## src/rtl/lcd_pkg.sv

```systemverilog
// ----------------------------------------------------------------------------
// lcd_pkg
// Shared definitions for the LCD write controller: FIFO word field positions,
// word-type encodings, controller state encoding and the RGB565 packer.
// ----------------------------------------------------------------------------
package lcd_pkg;

    // FIFO word layout: [31:26] ignored, [25:24] type, [23:0] payload
    localparam int unsigned TYPE_MSB  = 25;
    localparam int unsigned TYPE_LSB  = 24;
    localparam int unsigned BYTE_MSB  = 7;
    localparam int unsigned DELAY_MSB = 15;
    localparam int unsigned RED_MSB   = 23;
    localparam int unsigned RED_LSB   = 19;
    localparam int unsigned GRN_MSB   = 15;
    localparam int unsigned GRN_LSB   = 10;
    localparam int unsigned BLU_MSB   = 7;
    localparam int unsigned BLU_LSB   = 3;

    localparam logic [1:0] TYPE_CMD   = 2'b00;
    localparam logic [1:0] TYPE_PARAM = 2'b01;
    localparam logic [1:0] TYPE_PIXEL = 2'b10;
    localparam logic [1:0] TYPE_DELAY = 2'b11;

    typedef enum logic [2:0] {
        ST_IDLE    = 3'd0,
        ST_SETUP   = 3'd1,
        ST_WR_LOW  = 3'd2,
        ST_WR_HIGH = 3'd3,
        ST_DELAY   = 3'd4
    } lcdState_t;

    // Pack already-truncated colour channels into one RGB565 bus word
    function automatic logic [15:0] packRgb565(input logic [4:0] red5,
                                               input logic [5:0] grn6,
                                               input logic [4:0] blu5);
        return {red5, grn6, blu5};
    endfunction

endpackage

```

## src/rtl/lcd_delay_timer.sv

```systemverilog
// ----------------------------------------------------------------------------
// lcd_delay_timer
// Down-counting delay timer for delay words. A load strobe captures a 16-bit
// unit count; while enabled, a prescale counter divides the clock by PRESCALE
// and decrements the unit counter. o_done is high during the last cycle of
// the delay, or immediately when the loaded count is zero, so the owning FSM
// spends max(1, count*PRESCALE) cycles in its delay state.
// Only instantiated when LCD_DELAY_CMD_EN is defined.
// Ports:
//   i_clock   system clock
//   i_nReset  synchronous active-low reset
//   i_load    capture i_count and restart the prescaler
//   i_count   delay length in units
//   i_enable  count down (owner is in its delay state)
//   o_done    delay expires at the end of this cycle
// ----------------------------------------------------------------------------
module lcd_delay_timer #(
    parameter int unsigned PRESCALE = 50
) (
    input  logic        i_clock,
    input  logic        i_nReset,
    input  logic        i_load,
    input  logic [15:0] i_count,
    input  logic        i_enable,
    output logic        o_done
);

    localparam int unsigned PRE_W = (PRESCALE > 1) ? $clog2(PRESCALE) : 1;
    localparam logic [PRE_W-1:0] PRE_LAST = PRE_W'(PRESCALE - 1);

    logic [PRE_W-1:0] pre_r;
    logic [15:0]      unit_r;

    // Prescale and unit down-counters
    always_ff @(posedge i_clock) begin
        if (!i_nReset) begin
            pre_r  <= '0;
            unit_r <= 16'd0;
        end else if (i_load) begin
            pre_r  <= PRE_LAST;
            unit_r <= i_count;
        end else if (i_enable) begin
            if (pre_r == '0) begin
                pre_r <= PRE_LAST;
                if (unit_r != 16'd0) begin
                    unit_r <= unit_r - 16'd1;
                end
            end else begin
                pre_r <= pre_r - PRE_W'(1);
            end
        end
    end

    // Last cycle: final prescale tick of the final unit, or a zero-length delay
    assign o_done = (unit_r == 16'd0) || ((unit_r == 16'd1) && (pre_r == '0));

endmodule

```

## src/rtl/lcd_write_ctrl.sv

```systemverilog
// ----------------------------------------------------------------------------
// lcd_write_ctrl
// Drains a show-ahead 32-bit FIFO onto a 16-bit 8080-style LCD bus. Each word
// is popped in IDLE and replayed as one write beat (SETUP, WR_LOW, WR_HIGH)
// or, for delay words, as an idle wait.
// Build option: LCD_DELAY_CMD_EN - when defined, type-11 words are timed
// delays; when undefined they are popped and dropped with no bus activity.
// Ports:
//   i_clock      system clock
//   i_nReset     synchronous active-low reset
//   i_fifoData   FIFO head word (valid while i_fifoEmpty=0)
//   i_fifoEmpty  FIFO empty flag
//   o_fifoRead   pop strobe, one cycle per consumed word
//   o_lcdData    LCD data bus
//   o_lcdDc      0=command, 1=data
//   o_lcdWrN     write strobe, active low
//   o_lcdCsN     chip select, active low
//   o_busy       high whenever the controller is not IDLE
// ----------------------------------------------------------------------------
module lcd_write_ctrl
    import lcd_pkg::*;
#(
    parameter int unsigned WR_LOW_CYCLES  = 2,
    parameter int unsigned WR_HIGH_CYCLES = 2,
    parameter int unsigned DELAY_PRESCALE = 50
) (
    input  logic        i_clock,
    input  logic        i_nReset,
    input  logic [31:0] i_fifoData,
    input  logic        i_fifoEmpty,
    output logic        o_fifoRead,
    output logic [15:0] o_lcdData,
    output logic        o_lcdDc,
    output logic        o_lcdWrN,
    output logic        o_lcdCsN,
    output logic        o_busy
);

    localparam int unsigned MAX_PHASE = (WR_LOW_CYCLES > WR_HIGH_CYCLES) ? WR_LOW_CYCLES : WR_HIGH_CYCLES;
    localparam int unsigned PHASE_W   = $clog2(MAX_PHASE + 1);
    localparam logic [PHASE_W-1:0] LOW_LAST  = PHASE_W'(WR_LOW_CYCLES - 1);
    localparam logic [PHASE_W-1:0] HIGH_LAST = PHASE_W'(WR_HIGH_CYCLES - 1);

    lcdState_t          state_r;
    lcdState_t          stateNext_s;
    logic [PHASE_W-1:0] phaseCnt_r;
    logic               pop_s;
    logic [1:0]         wordType_s;
    logic               isDelay_s;
    logic [15:0]        beatData_s;
    logic               beatDc_s;
    logic               wrN_r;
    logic               csN_r;
    logic               dc_r;
    logic               busy_r;
    logic [15:0]        data_r;
    logic               unusedBits_s;

    assign wordType_s   = i_fifoData[TYPE_MSB:TYPE_LSB];
    assign isDelay_s    = (wordType_s == TYPE_DELAY);
    // Not every word bit feeds logic in every build; fold them so none dangle
    assign unusedBits_s = ^i_fifoData;

`ifdef LCD_DELAY_CMD_EN
    logic delayDone_s;

    lcd_delay_timer #(
        .PRESCALE (DELAY_PRESCALE)
    ) u_delayTimer (
        .i_clock  (i_clock),
        .i_nReset (i_nReset),
        .i_load   (pop_s & isDelay_s),
        .i_count  (i_fifoData[DELAY_MSB:0]),
        .i_enable (state_r == ST_DELAY),
        .o_done   (delayDone_s)
    );
`else
    logic [31:0] unusedPrescale_s;
    assign unusedPrescale_s = 32'(DELAY_PRESCALE);
`endif

    // Decode the head word into the bus value and DC level of its beat
    always_comb begin
        beatData_s = {8'h00, i_fifoData[BYTE_MSB:0]};
        beatDc_s   = 1'b1;
        case (wordType_s)
            TYPE_CMD:   beatDc_s   = 1'b0;
            TYPE_PIXEL: beatData_s = packRgb565(i_fifoData[RED_MSB:RED_LSB],
                                                i_fifoData[GRN_MSB:GRN_LSB],
                                                i_fifoData[BLU_MSB:BLU_LSB]);
            default:    beatDc_s   = 1'b1;
        endcase
    end

    // Next-state and pop decode; pops are gated by reset so none happen while held
    always_comb begin
        stateNext_s = state_r;
        pop_s       = 1'b0;
        case (state_r)
            ST_IDLE: begin
                if (!i_fifoEmpty && i_nReset) begin
                    pop_s = 1'b1;
                    if (isDelay_s) begin
`ifdef LCD_DELAY_CMD_EN
                        stateNext_s = ST_DELAY;
`else
                        stateNext_s = ST_IDLE;
`endif
                    end else begin
                        stateNext_s = ST_SETUP;
                    end
                end else begin
                    stateNext_s = ST_IDLE;
                end
            end
            ST_SETUP: stateNext_s = ST_WR_LOW;
            ST_WR_LOW: begin
                if (phaseCnt_r == LOW_LAST) begin
                    stateNext_s = ST_WR_HIGH;
                end else begin
                    stateNext_s = ST_WR_LOW;
                end
            end
            ST_WR_HIGH: begin
                if (phaseCnt_r == HIGH_LAST) begin
                    stateNext_s = ST_IDLE;
                end else begin
                    stateNext_s = ST_WR_HIGH;
                end
            end
`ifdef LCD_DELAY_CMD_EN
            ST_DELAY: begin
                if (delayDone_s) begin
                    stateNext_s = ST_IDLE;
                end else begin
                    stateNext_s = ST_DELAY;
                end
            end
`endif
            default: stateNext_s = ST_IDLE;
        endcase
    end

    // State register and strobe phase counter (restarts on every state change)
    always_ff @(posedge i_clock) begin
        if (!i_nReset) begin
            state_r    <= ST_IDLE;
            phaseCnt_r <= '0;
        end else begin
            state_r <= stateNext_s;
            if (stateNext_s != state_r) begin
                phaseCnt_r <= '0;
            end else if ((state_r == ST_WR_LOW) || (state_r == ST_WR_HIGH)) begin
                phaseCnt_r <= phaseCnt_r + PHASE_W'(1);
            end else begin
                phaseCnt_r <= '0;
            end
        end
    end

    // Bus outputs registered from the next state so they align with state_r
    always_ff @(posedge i_clock) begin
        if (!i_nReset) begin
            wrN_r  <= 1'b1;
            csN_r  <= 1'b1;
            dc_r   <= 1'b0;
            data_r <= 16'h0000;
            busy_r <= 1'b0;
        end else begin
            wrN_r  <= (stateNext_s != ST_WR_LOW);
            csN_r  <= !(stateNext_s inside {ST_SETUP, ST_WR_LOW, ST_WR_HIGH});
            busy_r <= (stateNext_s != ST_IDLE);
            // The beat value is latched on the pop edge and held until the next beat
            if (pop_s && !isDelay_s) begin
                data_r <= beatData_s;
                dc_r   <= beatDc_s;
            end
        end
    end

    assign o_fifoRead = pop_s;
    assign o_lcdData  = data_r;
    assign o_lcdDc    = dc_r;
    assign o_lcdWrN   = wrN_r;
    assign o_lcdCsN   = csN_r;
    assign o_busy     = busy_r;

endmodule
```

## config.mk

```make
export PLATFORM = asap7
export DESIGN_NAME = lcd_write_ctrl
export DESIGN_NICKNAME = d
export VERILOG_FILES = /design/src/rtl/lcd_pkg.sv /design/src/rtl/lcd_delay_timer.sv /design/src/rtl/lcd_write_ctrl.sv
export SDC_FILE = /design/constraint.sdc
export NUM_CORES = 1
export LEC_CHECK = 0
export BUFFER_PORTS_ARGS = -buffer_cell BUFx2_ASAP7_75t_R
export CAP_MARGIN = 20
export CORE_ASPECT_RATIO = 1.1
export CORE_UTILIZATION = 49
export CORNER = TC
export CTS_BUF_LIST = BUFx4_ASAP7_75t_R BUFx8_ASAP7_75t_R
export DETAILED_ROUTE_END_ITERATION = 16
export PLACE_DENSITY = 0.83
export SYNTH_ARGS = -nofsm -noshare
export SYNTH_HDL_FRONTEND = slang
export SYNTH_SLANG_ARGS = --single-unit
```

## constraint.sdc

```tcl
# times in ps, capacitances in fF
create_clock -name i_clock -period 300 [get_ports i_clock]
set_input_delay 15 -clock i_clock [delete_from_list [all_inputs] [get_ports i_clock]]
set_output_delay 15 -clock i_clock [all_outputs]
set_load 10 [all_outputs]
```

# Word-level counts from Yosys, hierarchy flattened
# Cells that the tools add are included.
# op_classes
n_lt_le_gt_ge	0
shifts	0
n_eq_ne	11
mux	9
bitwise	2
reduce_logical	11
div	0
n_mul	0
n_addsub	1
# op_table
op	count
2-to-1 mux 16 bit	1
== test 3 x 2 -> 1 bit, second input constant	4
one-hot mux 3 bit (4 select lines)	1
== test 3 x 1 -> 1 bit, second input constant	2
nonzero test 3 bit	2
2-to-1 mux 1 bit	5
== test 2 bit, second input constant	2
logical NOT 1 bit	3
logical NOT 3 bit	1
2-to-1 mux 3 bit	1
inequality test 3 x 2 -> 1 bit, second input constant	1
inequality test 3 bit	1
OR reduction 3 bit	1
adder 2 x 1 -> 2 bit, second input constant	1
== test 2 x 1 -> 1 bit, second input constant	1
logical AND 1 bit	2
logical NOT 2 bit	1
2-to-1 mux 2 bit	1
inverter 1 bit	2
logical OR 1 bit	1
# word_totals
latchBits	0
regBits	25
ramBits	0
inputBits	35
out_inout_bits	21
n_memories	0
romBits	0
elab_cells	41

# Longest topological paths before layout
# Gate-level depths: netlist (run 1).
# logic_depth
ltp_word	7
ltp_mapped	6
mapped_depth_nobuf	4

# Worst setup path before layout (run 1)
# Ideal clock, no wire load.
# synth_path
path_type	register to register
startpoint	register state_r[0]
endpoint	register data_r[6], in the netlist o_lcdData[6]
path_buffers	2
setup_slack_ps	76.8
path_stages_with_launch	7
setup_time_ps	20.1
period_less_slack_ps	223.2
arrival_ps	203.1
cell_sequence	DFFHQNx1 NAND2x1 OR4x1 BUFx6f BUFx12f NAND2x1 OA211x2
# synth_between
elab_chain_cells	3
# synth_lines
item	line	rtl
start, declared	lcd_write_ctrl.sv:44	lcdState_t state_r;
start signal, assigned	lcd_write_ctrl.sv:150	state_r <= stateNext_s;
logical NOT 3 bit	lcd_write_ctrl.sv:99	case (state_r)
2-to-1 mux 1 bit	lcd_write_ctrl.sv:99	
logical AND 1 bit	lcd_write_ctrl.sv:174	if (pop_s && !isDelay_s) begin
end signal, assigned	lcd_write_ctrl.sv:175	data_r <= beatData_s;
end, declared	lcd_write_ctrl.sv:56	logic [15:0] data_r;
# Every way passes these cells.
# A chain may end at the register's enable or synchronous reset.

# Worst setup path after layout (run 1)
# layout_path
startpoint	register state_r[0]
endpoint	register data_r[3], in the netlist o_lcdData[3]
# Same word-level chain as after synthesis.

==> results.md, run 1 <==
- The run finished with clean final reports.
- The total via count in the routed design is 1,206.
- The data arrival time of the worst path is 279 ps.
- The most critical setup path has its endpoint at o_lcdData[3].
- The wire length on M3 is 153 um.
- In this run the number of cells on the critical path is 5.
- Setup repair after global routing left no endpoint under its margin.
- The maximum resistive drop on vdd is between 6000 and 7000 uV.
- The reg2reg setup slack is approximately 63 ps.
- The number of search-and-repair iterations in the first detailed-routing pass is 2.
- The number of buffers and inverters on the critical path is 1.
- The multi-input combinational cells in the finished layout cover a total of 6.12 um2.
- M3 is the most crowded layer.
- For this run, the leading register cell type out of synthesis is DFFHQNx1_ASAP7_75t_R.
- The M2 layer usage reported by global route is 0.134.
- After detailed routing, the total wire length is ~310 um.
- The die is 7.83 um tall.
- The number of gates resized after CTS was 0.
- The number of CTS-inserted buffers is 3.
- 0 antenna diodes ended up in the layout.
- The region available for standard cell placement spans 29.7 um2.
- In this run the clock root is driven by a BUFx4_ASAP7_75t_R.
- Timing would allow up to 4.22 GHz.
- The path class of the lowest-slack min-delay path is in2reg.
- The number of clock sinks seen by CTS is 24.
- The final count of hold timing violations came to 0.
- For this run, the share of the core covered by cells in the final layout is 0.687.
- The routed length on M2 is 100 um.
- In this run the static leakage power is 0.0175 uW.
- The post-detailed-route DRC marker count is 0.
- The number of H-tree levels is 1.
- The maximum root-to-sink buffer count is 2.
- The endpoint identified for the worst register-to-register timing path is o_lcdData[3].
- The peak fanout along the critical path is 26.
- The relative area change from synthesis to final layout is 35.0%.
- Dividing the synthesized area by the synthesized cell count gives 0.126 um2.
- The reg-to-reg critical path startpoint is state_r[0].
- The quantity of I/O buffers inserted on ports is 44.
- At the later pin of the worst-skew pair, clock insertion delay measures 53 ps.
- Counting cells, the worst reg-to-reg path comes to 5.
- Across every metal layer, demand over resource in global routing totals 0.0728.
- By area the synthesized netlist is led by DFFHQNx1_ASAP7_75t_R, INVx1_ASAP7_75t_R, OA211x2_ASAP7_75t_R.
- The worst setup path is of the reg2reg kind.
- The cell area after synthesis is 15.1 um2.
- STA classifies the critical path startpoint as a flop.
- Entering global routing, the biggest net connects 27 pins.
- The I/O pin count is 56.
- The worst clock skew on the final layout is 2.66 ps.
- The floorplan step defined a die boundary enclosing 57.1 um2.
- TritonCTS built the clock tree.
- The proportion of synthesized chip area in sequential cells is 0.463.
- The final setup violation count is 0.
- The worst-path cell with the longest stage delay is DFFHQNx1_ASAP7_75t_R.
- The required time of the critical path is between 300 and 400 ps.
- Of the post-synthesis cell area, the dominant cell type holds 0.463.
- The detailed placement HPWL is 221 um.
- The initial detailed-routing violation count is 22.
- The cell that appears most often on the critical path is NAND2x1_ASAP7_75t_R.
- Counting flops with an async set or reset pin after synthesis yields a share of 0.
- After synthesis the netlist holds a flip-flop and latch count of 24.
- Once detail routing completed, the nets flagged for antenna violations numbered 0.
- The number of global-route vias before repair is 1,309.
- Synthesis produced a netlist with a net count of 155.
- The worst-case headroom to the max-slew limit is 0.776.
- For the finished layout, the period the worst path requires is 237 ps.
- The clock-pin slew on the worst setup and hold paths is 25 ps.
- The max-cap violation count is 0.
- The fraction of final layout cells sized beyond drive strength 1 is 0.453.
- The placement row count is 21.
- In this design, the stage delay of the slowest critical-path cell is ~70 ps.
- The dominant cell type by area after synthesis is DFFHQNx1_ASAP7_75t_R.
- The post-CTS repair timing setup buffer count is 0.
- The storage element area is 7.00 um2.
- For this configuration, the core starts out at a cell density of 0.509.
- The M4 wirelength from detailed routing is 30 um.
- The layout has between 150 and 200 filler cells.
- The transition time of the tightest slew-check pin is 71.6 ps.
- The type of element capturing the critical path is a flop.
- The average wire per cell in the routed design is between 1 and 1.5 um.
- For this run the aggregate overflow at the end of global routing stands at 0.
- Sorting the synthesized cells by how often they occur yields INVx1_ASAP7_75t_R, DFFHQNx1_ASAP7_75t_R, NAND2x1_ASAP7_75t_R.
- The kind of cell with the highest combined delay on the critical path is simple AND/OR/NAND/NOR gates.
- Walking the worst path, the cells encountered are NAND2x1, OR4x1, BUFx3, NAND2x1, OA211x2.
- At the end of the flow, the number of nets in the layout was 215.
- Tracing the worst setup path back leads to its startpoint at state_r[0].
- In the global route stage, M4 resource usage came out at 0.0278.
- The M3 track utilization from global routing is 0.157.
- The number of slew-limit violations in the final report is 0.
- The floorplan step set the die width to 7.30 um.
- For this run, the number of Yosys warnings is 1.
- The power per unit of standard cell area is between 10,000 and 15,000 nW/um2.
- The first global-routing pass estimated 534 um of wire.
- The final cycle utilization of the critical path is 0.790.
- Counting every instance in the synthesized netlist gives 120.
- The most common cell in the synthesized netlist is INVx1_ASAP7_75t_R.
- The via density per instance is 5.46.
- The final sum of negative setup slack is 0 ps.
- The number of different library cells in the post-synthesis netlist is 17.
- The placer congestion estimate is roughly 0.48.
==> placed cells by master (no fill, tap or decap), types with 5 or more instances in the layout <==
cell                  synthesis  routed
AND2x2_ASAP7_75t_R            5       5
BUFx2_ASAP7_75t_R             3      60
AO32x1_ASAP7_75t_R            8       8
AND3x1_ASAP7_75t_R           10      10
OA211x2_ASAP7_75t_R          10      10
AO21x1_ASAP7_75t_R            8       8
INVx1_ASAP7_75t_R            28      28
DFFHQNx1_ASAP7_75t_R         24      24
NAND2x1_ASAP7_75t_R          12      12
==> metrics by stage <==
stage	hold slack, ps	std cells	worst slack [ps]	power, uW	instance area [um2]
3_5_place_dp	39.1	201	64.4	158	18.9
2_1_floorplan	19.8	120	76.8	147	15.1
3_3_place_gp	38.8	201	68.1	157	18.9
6_report	9.93	221	63.0	205	20.4
4_1_cts	9.80	221	65.1	206	20.4
5_1_grt	9.61	221	56.1	211	20.4
==> where the power goes <==
| part | total [uW] | leakage [uW] | internal, uW | switching [uW] |
|---|---|---|---|---|
| logic | 53.2 | 0.0117 | 20.6 | 32.5 |
| clock network | 48.0 | 0.000435 | 19.6 | 28.3 |
| registers | 104 | 0.00533 | 101 | 2.78 |
==> flip-flops by register name, summed over array words and instances (netlist names) <==
name	flops
o_busy	1
o_lcdCsN	1
o_lcdData	16
o_lcdDc	1
o_lcdWrN	1
phaseCnt_r	2
state_r	2
==> cell families (layout without fill, tap and decap cells) <==
logic type             Yosys count  count (layout)  synth area share
AND/OR/NAND/NOR                 36              36             0.220
buffers and inverters           34              93             0.132
AO/OA/AOI/OAI                   26              26             0.185
flip-flops                      24              24             0.463
==> worst min-delay path, stage by stage <==
cell and delay [ps]:
BUFx2_ASAP7_75t_R 15, AO21x1_ASAP7_75t_R 19, OA211x2_ASAP7_75t_R 30
==> worst min-delay path by stage <==
stage / end / slack (ps) / startpoint / cells after the start
final: o_lcdData[0] / 10 / i_fifoData[0] / 3
after global routing: o_lcdData[1] / 10 / i_fifoData[1] / 3
after CTS: o_lcdData[0] / 10 / i_fifoData[0] / 3
after detailed placement: o_lcdData[9] / 39 / i_fifoData[14] / 2
after global placement: o_lcdData[9] / 39 / i_fifoData[14] / 2
after floorplan: phaseCnt_r[0] / 20 / i_nReset / 1
==> layout make-up <==
cell class,count,area share
flip-flops and latches,24,0.343
multi-input cells,62,0.300
repair buffers,61,0.219
inverters,28,0.0600
well taps,42,0.0600
clock buffers,3,0.0150
clock inverters,1,0.00357
==> routing by layer <==
metal,part of all wire,vias up
M7,0,-
M6,0,0
M3,0.50,70
M2,0.33,587
M4,0.098,29
M5,0.072,0
M1,-,520
==> repair_timing <==
| action | 4_1_cts | 5_1_grt |
|---|---|---|
| endpoints found under the hold margin | 8 | 0 |
| setup endpoints to repair | 0 | 0 |
| hold buffers | 16 | 0 |
Power figures use the tool's default switching activity.
==> run 2: changes to the inputs <==
ABC_AREA = 1   (was default)
CORE_UTILIZATION = 50   (was 49)
PLACE_DENSITY = 0.8   (was 0.83)
clock period = 240 ps   (was 300 ps; I/O delays follow)
==> run 2 against run 1 <==
Compared with the run above: die area up 23%; combinational power increased by 71%; routed wire length rose by 15%; first-iteration DRC count fell by 91%; count of clock-buffer cells in the layout unchanged; global-route usage down 0.53 points; setup slack got worse by 37 ps; core utilization down 1.7 points; synthesized cell count is 32% higher; clock power rose by 19%.
==> results.md, run 2 <==
- The flow ran to the end, and the final reports show no timing, DRC or antenna violations.
- The post-detailed-route DRC marker count is 0 (unchanged).
- Setup repair after global routing left no endpoint under its margin.
- The final setup violation count is 0 (unchanged).
- The peak fanout along the critical path is 4 (-85%).
- The gate count of the mapped netlist is 158 (+32%).
- The synthesis-stage register bit count is 24 (unchanged).
- The clock-pin slew on the worst setup and hold paths is 24 ps (-2 ps).
- The max-cap violation count was 0 (unchanged).
- The worst clock skew on the final layout is 2.29 ps (-0.364 ps).
- The placer congestion estimate is 0.500 (+4.5%).
- The number of CTS-inserted buffers is 3 (unchanged).
- The utilization after layout is 0.670 (-0.0169).
- The quantity of I/O buffers inserted on ports came to 44 (unchanged).
- The aggregate global routing overflow is 0 (unchanged).
- The highest attainable clock frequency is 4.67 GHz.
- The minimum clock period after layout is 214 ps.
- The detailed placement HPWL is 288 um (+30%).
- TritonCTS built the clock tree.
- The reg2reg setup slack is 34 ps (-29 ps).
- The final count of hold timing violations came to 0 (unchanged).
- Of all cell types, the one taking the most synthesized area is DFFHQNx1_ASAP7_75t_R.
- The number of different library cells in the post-synthesis netlist is 19 (+2).
- The number of slew-limit violations in the final report came to 0 (unchanged).
- Among all flip-flop cells after synthesis, the most frequent one is DFFHQNx1_ASAP7_75t_R.
- The overall die area is 70.3 um2 (+23%).
- The type of the worst setup path is reg2out.
- The placement row count is 24 (+14%).
- The final sum of negative setup slack is 0 ps (unchanged).
- The number of nets still failing antenna checks after routing is 0 (unchanged).
- The mean area per synthesized cell is 0.129 um2 (+2.4%).
- The cell area after synthesis is 20.4 um2 (+35%).
- The via density per instance is 5.35 (-2.0%).
- The number of clock sinks seen by CTS came to 24 (unchanged).
- The width of the die was 8.09 um (+11%).
- The standard cell core area was 39.2 um2 (+32%).
- The total wire length was 352 um (+15%).
- The maximum root-to-sink buffer count was 2 (unchanged).
- The number of search-and-repair iterations in the first detailed-routing pass is 2 (unchanged).
- The power per unit of standard cell area is 10,600 nW/um2 (+5.3%).
- The min-delay analysis places its worst path in the category in2reg.
- The leakage power is 0.0210 uW (+20%).
- The number of H-tree levels is 1 (unchanged).
- The library cells used most frequently in the layout, excluding fill and tap cells, are BUFx2_ASAP7_75t_R, INVx1_ASAP7_75t_R, OAI21x1_ASAP7_75t_R.
- The share of the synthesized area in the top cell type is 0.343 (-0.120).
- The first-pass GRT wire length is 621 um (+16%).
- The data arrival time of the worst path came to 202 ps (-77 ps).
- The vertical die dimension is 8.70 um (+11%).
- The transition time of the tightest slew-check pin was 96.5 ps (+24.9 ps).
- The I/O pin count is 56 (unchanged).
- The filler cell count is 183 (+20%).
- The proportion of synthesized chip area in sequential cells is 0.343 (-0.120).
- The library cell with the highest instance count after synthesis is INVx1_ASAP7_75t_R.
- The area growth from synthesis to layout is 28.9%.
- The number of nets in the finished design is 258 (+20%).
- The overall routing resource usage was 0.0675 (-0.00528).
- The startpoint class of the critical path is a flop.
- The total via count in the routed design came to 1,438 (+19%).
- The pin count of the biggest net entering global routing is 21 (-22%).
- The library cell used most frequently in the layout, excluding fill and tap cells, is BUFx2_ASAP7_75t_R.
- The final cycle utilization of the critical path is 0.892.
- The clock latency on the worst-skew pair came to 53 ps (about the same).
- The required time of the critical path is 228 ps (-114 ps).
- The fraction of final layout cells sized beyond drive strength 1 is 0.407 (-0.0453).
- The effective utilization at floorplan is 0.520 (+0.0110).
- The average wire per cell in the routed design is 1.31 um (-5.5%).
- The proportion of synthesized flip-flops having asynchronous set or reset was 0 (unchanged).
- The flip-flop count of the largest register, all copies and words added was 16 (unchanged).
- The number of global-route vias before repair is 1,474 (+13%).
- The commonest cells after synthesis are INVx1_ASAP7_75t_R, OAI21x1_ASAP7_75t_R, DFFHQNx1_ASAP7_75t_R.
- The post-synth net total is 193 (+25%).
- The maximum resistive drop on vdd is 2710 uV (-59%).
- Sorting the synthesized cells by area gives the leading types as DFFHQNx1_ASAP7_75t_R, OAI21x1_ASAP7_75t_R, NAND3x1_ASAP7_75t_R.
- The antenna diode instance count came to 0 (unchanged).
- The type of element capturing the critical path is a primary output.
- The count of yosys warnings during synthesis was 1 (unchanged).
- The worst-case headroom to the max-slew limit is 0.698 (-0.0777).
- The master cell of the clock root buffer is BUFx4_ASAP7_75t_R.
- The initial detailed-routing violation count is 2 (-91%).
run 2: path summary, 6_finish.rpt:
check	to	depth (start not counted)	startpoint
worst max-delay path	o_fifoRead	3	state_r[1]
worst min-delay path	o_lcdData[3]	5	i_fifoData[3]
worst max register to register	o_lcdDc	5	state_r[1]
worst min register to register	phaseCnt_r[0]	1	phaseCnt_r[0]
run 2: layout make-up:
class                           instances  area [um2]  share of cell area
Clock buffer                            3       0.306              0.0117
Inverter                               30        1.41              0.0538
Multi-Input combinational cell         98        11.3               0.428
Sequential cell                        24        7.00               0.266
Tap cell                               48        1.40              0.0533
Timing Repair Buffer                   66        4.90               0.186
run 2: critical path, stage by stage, from the launching register on:
cell and delay (ps):
DFFHQNx1_ASAP7_75t_R 67, NAND2x1_ASAP7_75t_R 33, NOR2x2_ASAP7_75t_R 17, BUFx3_ASAP7_75t_R 31
run 2: repair_timing:
action                                  CTS  global route
resized for setup                         1             0
endpoints found under the setup margin    1             0
hold buffers                             15             2
hold endpoints to repair                 15             2
setup buffers                             1             0
run 2: report_power, final:
group	internal, uW	switching (uW)
sequential	127	2.97
clock	22.9	34.3
combinational	31.1	59.8
run 2: stage by stage:
step | total power [uW] | instance area (um2) | cells | worst slack (ps) | hold WS, ps
after global routing | 285 | 26.3 | 269 | 19.9 | 0.117
after CTS | 278 | 26.1 | 267 | 26.8 | 0.0979
after floorplan | 203 | 20.4 | 158 | 28.1 | 24.1
after detailed placement | 221 | 24.6 | 248 | 33.9 | 43.4
after global placement | 220 | 24.6 | 248 | 36.6 | 42.6
final | 278 | 26.3 | 269 | 26.0 | 0.295
run 2: logic make-up after synthesis:
group,after synthesis,share of synthesized area
AND/OR/NAND/NOR,62,0.348
AO/OA/AOI/OAI,36,0.204
flip-flops,24,0.343
buffers and inverters,36,0.104
run 2: layer usage:
layer,vias up,share of wire,routed length [um],GRT usage
M1,618,-,-,-
M2,729,0.34,120,0.126
M3,68,0.53,188,0.144
M4,23,0.068,24,0.0227
M5,0,0.051,18,0.0338
M6,0,0,0,0
M7,-,0,0,0
==> run 3: changes to the inputs <==
==> constraint.sdc (replaced) <==
# times in ps, capacitances in fF
create_clock -name i_clock -period 240 [get_ports i_clock]
set_input_delay 72 -clock i_clock [delete_from_list [all_inputs] [get_ports i_clock]]
set_output_delay 72 -clock i_clock [all_outputs]
set_load 10 [all_outputs]
==> run 3 against run 2 <==
Compared with the run above: the flow now finishes with violations (setup timing); global-route usage shrank 0.080 points; highest routed layer unchanged; cell area decreased by 1.4%; count of clock-buffer cells in the layout increased by 1; register-to-register slack worse by 9 ps; critical path depth did not move; maximum frequency shrank 16%; combinational power hardly changed; sequential power barely moved; core utilization fell by 0.97 points; clock skew decreased by 0.41 ps.
==> results.md, run 3 (synthesized netlist as in run 2, its figures left out) <==
- The worst setup margin was -15.3 ps (-41.2 ps).
- The aggregate global routing overflow was 0 (unchanged).
- The type of the worst setup path is reg2out.
- The first-pass GRT wire length was 620 um (-0.16%).
- The I/O pin count is 56 (unchanged).
- The worst-case headroom to the max-slew limit is 0.694 (-0.00406).
- The overall die area is 70.3 um2 (unchanged).
- The average wire per cell in the routed design came to 1.39 um (+6.0%).
- The number of clock sinks seen by CTS is 24 (unchanged).
- The clock latency on the worst-skew pair is 53 ps (about the same).
- The overall routing resource usage is 0.0667 (-0.000802).
- The flow ran to the end, but the final reports show violations.
- The path class of the lowest-slack min-delay path is in2reg.
- The antenna diode instance count is 0 (unchanged).
- The total via count in the routed design is 1,409 (-2.0%).
- The final setup violation count was 1 (+1).
- The final reports fail on setup timing.
- The CTS tree is built.
- The number of nets in the finished design is 246 (-4.7%).
- The power per unit of standard cell area is 11,300 nW/um2 (+7.1%).
- The required time of the critical path is 168 ps (-60 ps).
- The vertical die dimension came to 8.70 um (unchanged).
- The width of the die was 8.09 um (unchanged).
- The worst slack at placement is 1.61 ps (-32.3 ps).
- The total wire length came to 358 um (+1.7%).
- The leakage power is 0.0215 uW (+2.2%).
- The type of element capturing the critical path is a primary output.
- The cell sitting at the root of the clock tree is a BUFx4_ASAP7_75t_R.
- The highest attainable clock frequency is 3.92 GHz (-16%).
- The number of global-route vias before repair is 1,485 (+0.75%).
- The routed length on M2 is 132 um (+10%).
- The detailed placement HPWL is 298 um (+3.7%).
- The post-detailed-route DRC marker count is 0 (unchanged).
- The final cycle utilization of the critical path came to 1.06 (+0.172).
- After detailed routing, no signal wire sits above M5.
- The transition time of the tightest slew-check pin came to 97.8 ps (+1.30 ps).
- The final count of hold timing violations was 0 (unchanged).
- The critical path goes through NAND2x1, NOR2x2, BUFx6f.
- The number of H-tree levels is 1 (unchanged).
- The number of slew-limit violations in the final report was 0 (unchanged).
- The max-cap violation count is 0 (unchanged).
- The maximum root-to-sink buffer count is 2 (unchanged).
- From synthesis to final layout, the design area changed by 27.0%.
- The number of search-and-repair iterations in the first detailed-routing pass is 2 (unchanged).
- The placement row count was 24 (unchanged).
- Setup repair after global routing could not meet its margin everywhere.
- The wire length on M3 is 184 um (-2.1%).
- The worst hold slack is 42.7 ps (+42.4 ps).
- The startpoint class of the critical path is a flop.
- The pin count of the biggest net entering global routing is 21 (unchanged).
- The fraction of final layout cells sized beyond drive strength 1 came to 0.376 (-0.0310).
- The quantity of I/O buffers inserted on ports is 44 (unchanged).
- The number of nets still failing antenna checks after routing came to 0 (unchanged).
- The via density per instance is 5.46 (+2.2%).
- The initial detailed-routing violation count was 34 (+32).
- The placer congestion estimate is 0.503 (+0.62%).
- The library cells used most frequently in the layout, excluding fill and tap cells, are BUFx2_ASAP7_75t_R, INVx1_ASAP7_75t_R, OAI21x1_ASAP7_75t_R.
- The flip-flop count of the largest register, all copies and words added is 16 (unchanged).
- The M4 wirelength from detailed routing is 22 um (-8.3%).
- The most common cell after layout, fill and taps aside is BUFx2_ASAP7_75t_R.
- The effective utilization at floorplan is 0.520 (unchanged).
- The standard cell core area is 39.2 um2 (unchanged).
- The final non-filler cell area is 25.9 um2 (-1.4%).
- The post-detailed-placement cell area is 24.9 um2 (+1.2%).
- The minimum clock period after layout is 255 ps (+41.2 ps).
- The final sum of negative setup slack was -15.3 ps (-15.3 ps).
- The data arrival time of the worst path was 183 ps (-19 ps).
- The worst clock skew on the final layout is 1.88 ps (-0.414 ps).
- The worst-path cell with the longest stage delay is DFFHQNx1_ASAP7_75t_R.
- The critical path's largest stage delay is 60 ps (-8 ps).
- The number of CTS-inserted buffers was 3 (unchanged).
- The clock-pin slew on the worst setup and hold paths is 26 ps (+2 ps).
- The peak fanout along the critical path is 2 (-2).
- The maximum resistive drop on vdd is 2770 uV (+2.4%).
-- run 3: worst paths after layout --
path,to,slack (ps),from,cells past startpoint
worst min register to register,phaseCnt_r[0],60,phaseCnt_r[0],1
worst max-delay path,o_fifoRead,-15,state_r[1],3
worst min-delay path,o_lcdData[8],43,i_fifoData[13],3
worst max register to register,o_lcdData[1],25,state_r[1],5
-- run 3: final cells by class --
cell class                      count  area, um2
Tap cell                           48       1.40
Clock buffer                        4      0.481
Sequential cell                    24       7.00
Fill cell                         195       13.3
Timing Repair Buffer               54       4.34
Multi-Input combinational cell     98       11.3
Inverter                           30       1.41
-- run 3: per-layer routing --
metal	global-route usage	vias up
M7	0	-
M6	0	0
M5	0.0319	0
M4	0.0186	23
M3	0.140	61
M2	0.132	730
M1	-	595
-- run 3: power by group --
| group | switching, uW | internal [uW] |
|---|---|---|
| combinational | 60.2 | 31.1 |
| sequential | 2.73 | 127 |
| clock | 36.0 | 36.7 |
| total | 98.9 | 194 |
-- run 3: timing repair --
item,in CTS,in global routing
setup buffers,3,1
hold buffers,0,0
setup endpoints to repair,1,6
gates resized for setup,3,5
pin swaps,2,1
-- run 3: worst max-delay path: cells and delay by family, from the launching register on --
kind	cells	cell delay [ps]
buffers and inverters	1	25
flip-flops	1	60
AND/OR/NAND/NOR	2	44
-- run 3: through the flow --
stage | power (uW) | util | std cells
3_5_place_dp | 223 | 0.636 | 250
4_1_cts | 293 | 0.657 | 257
5_1_grt | 300 | 0.661 | 258
2_1_floorplan | 203 | - | 158
3_3_place_gp | 221 | 0.636 | 250
6_report | 293 | 0.661 | 258
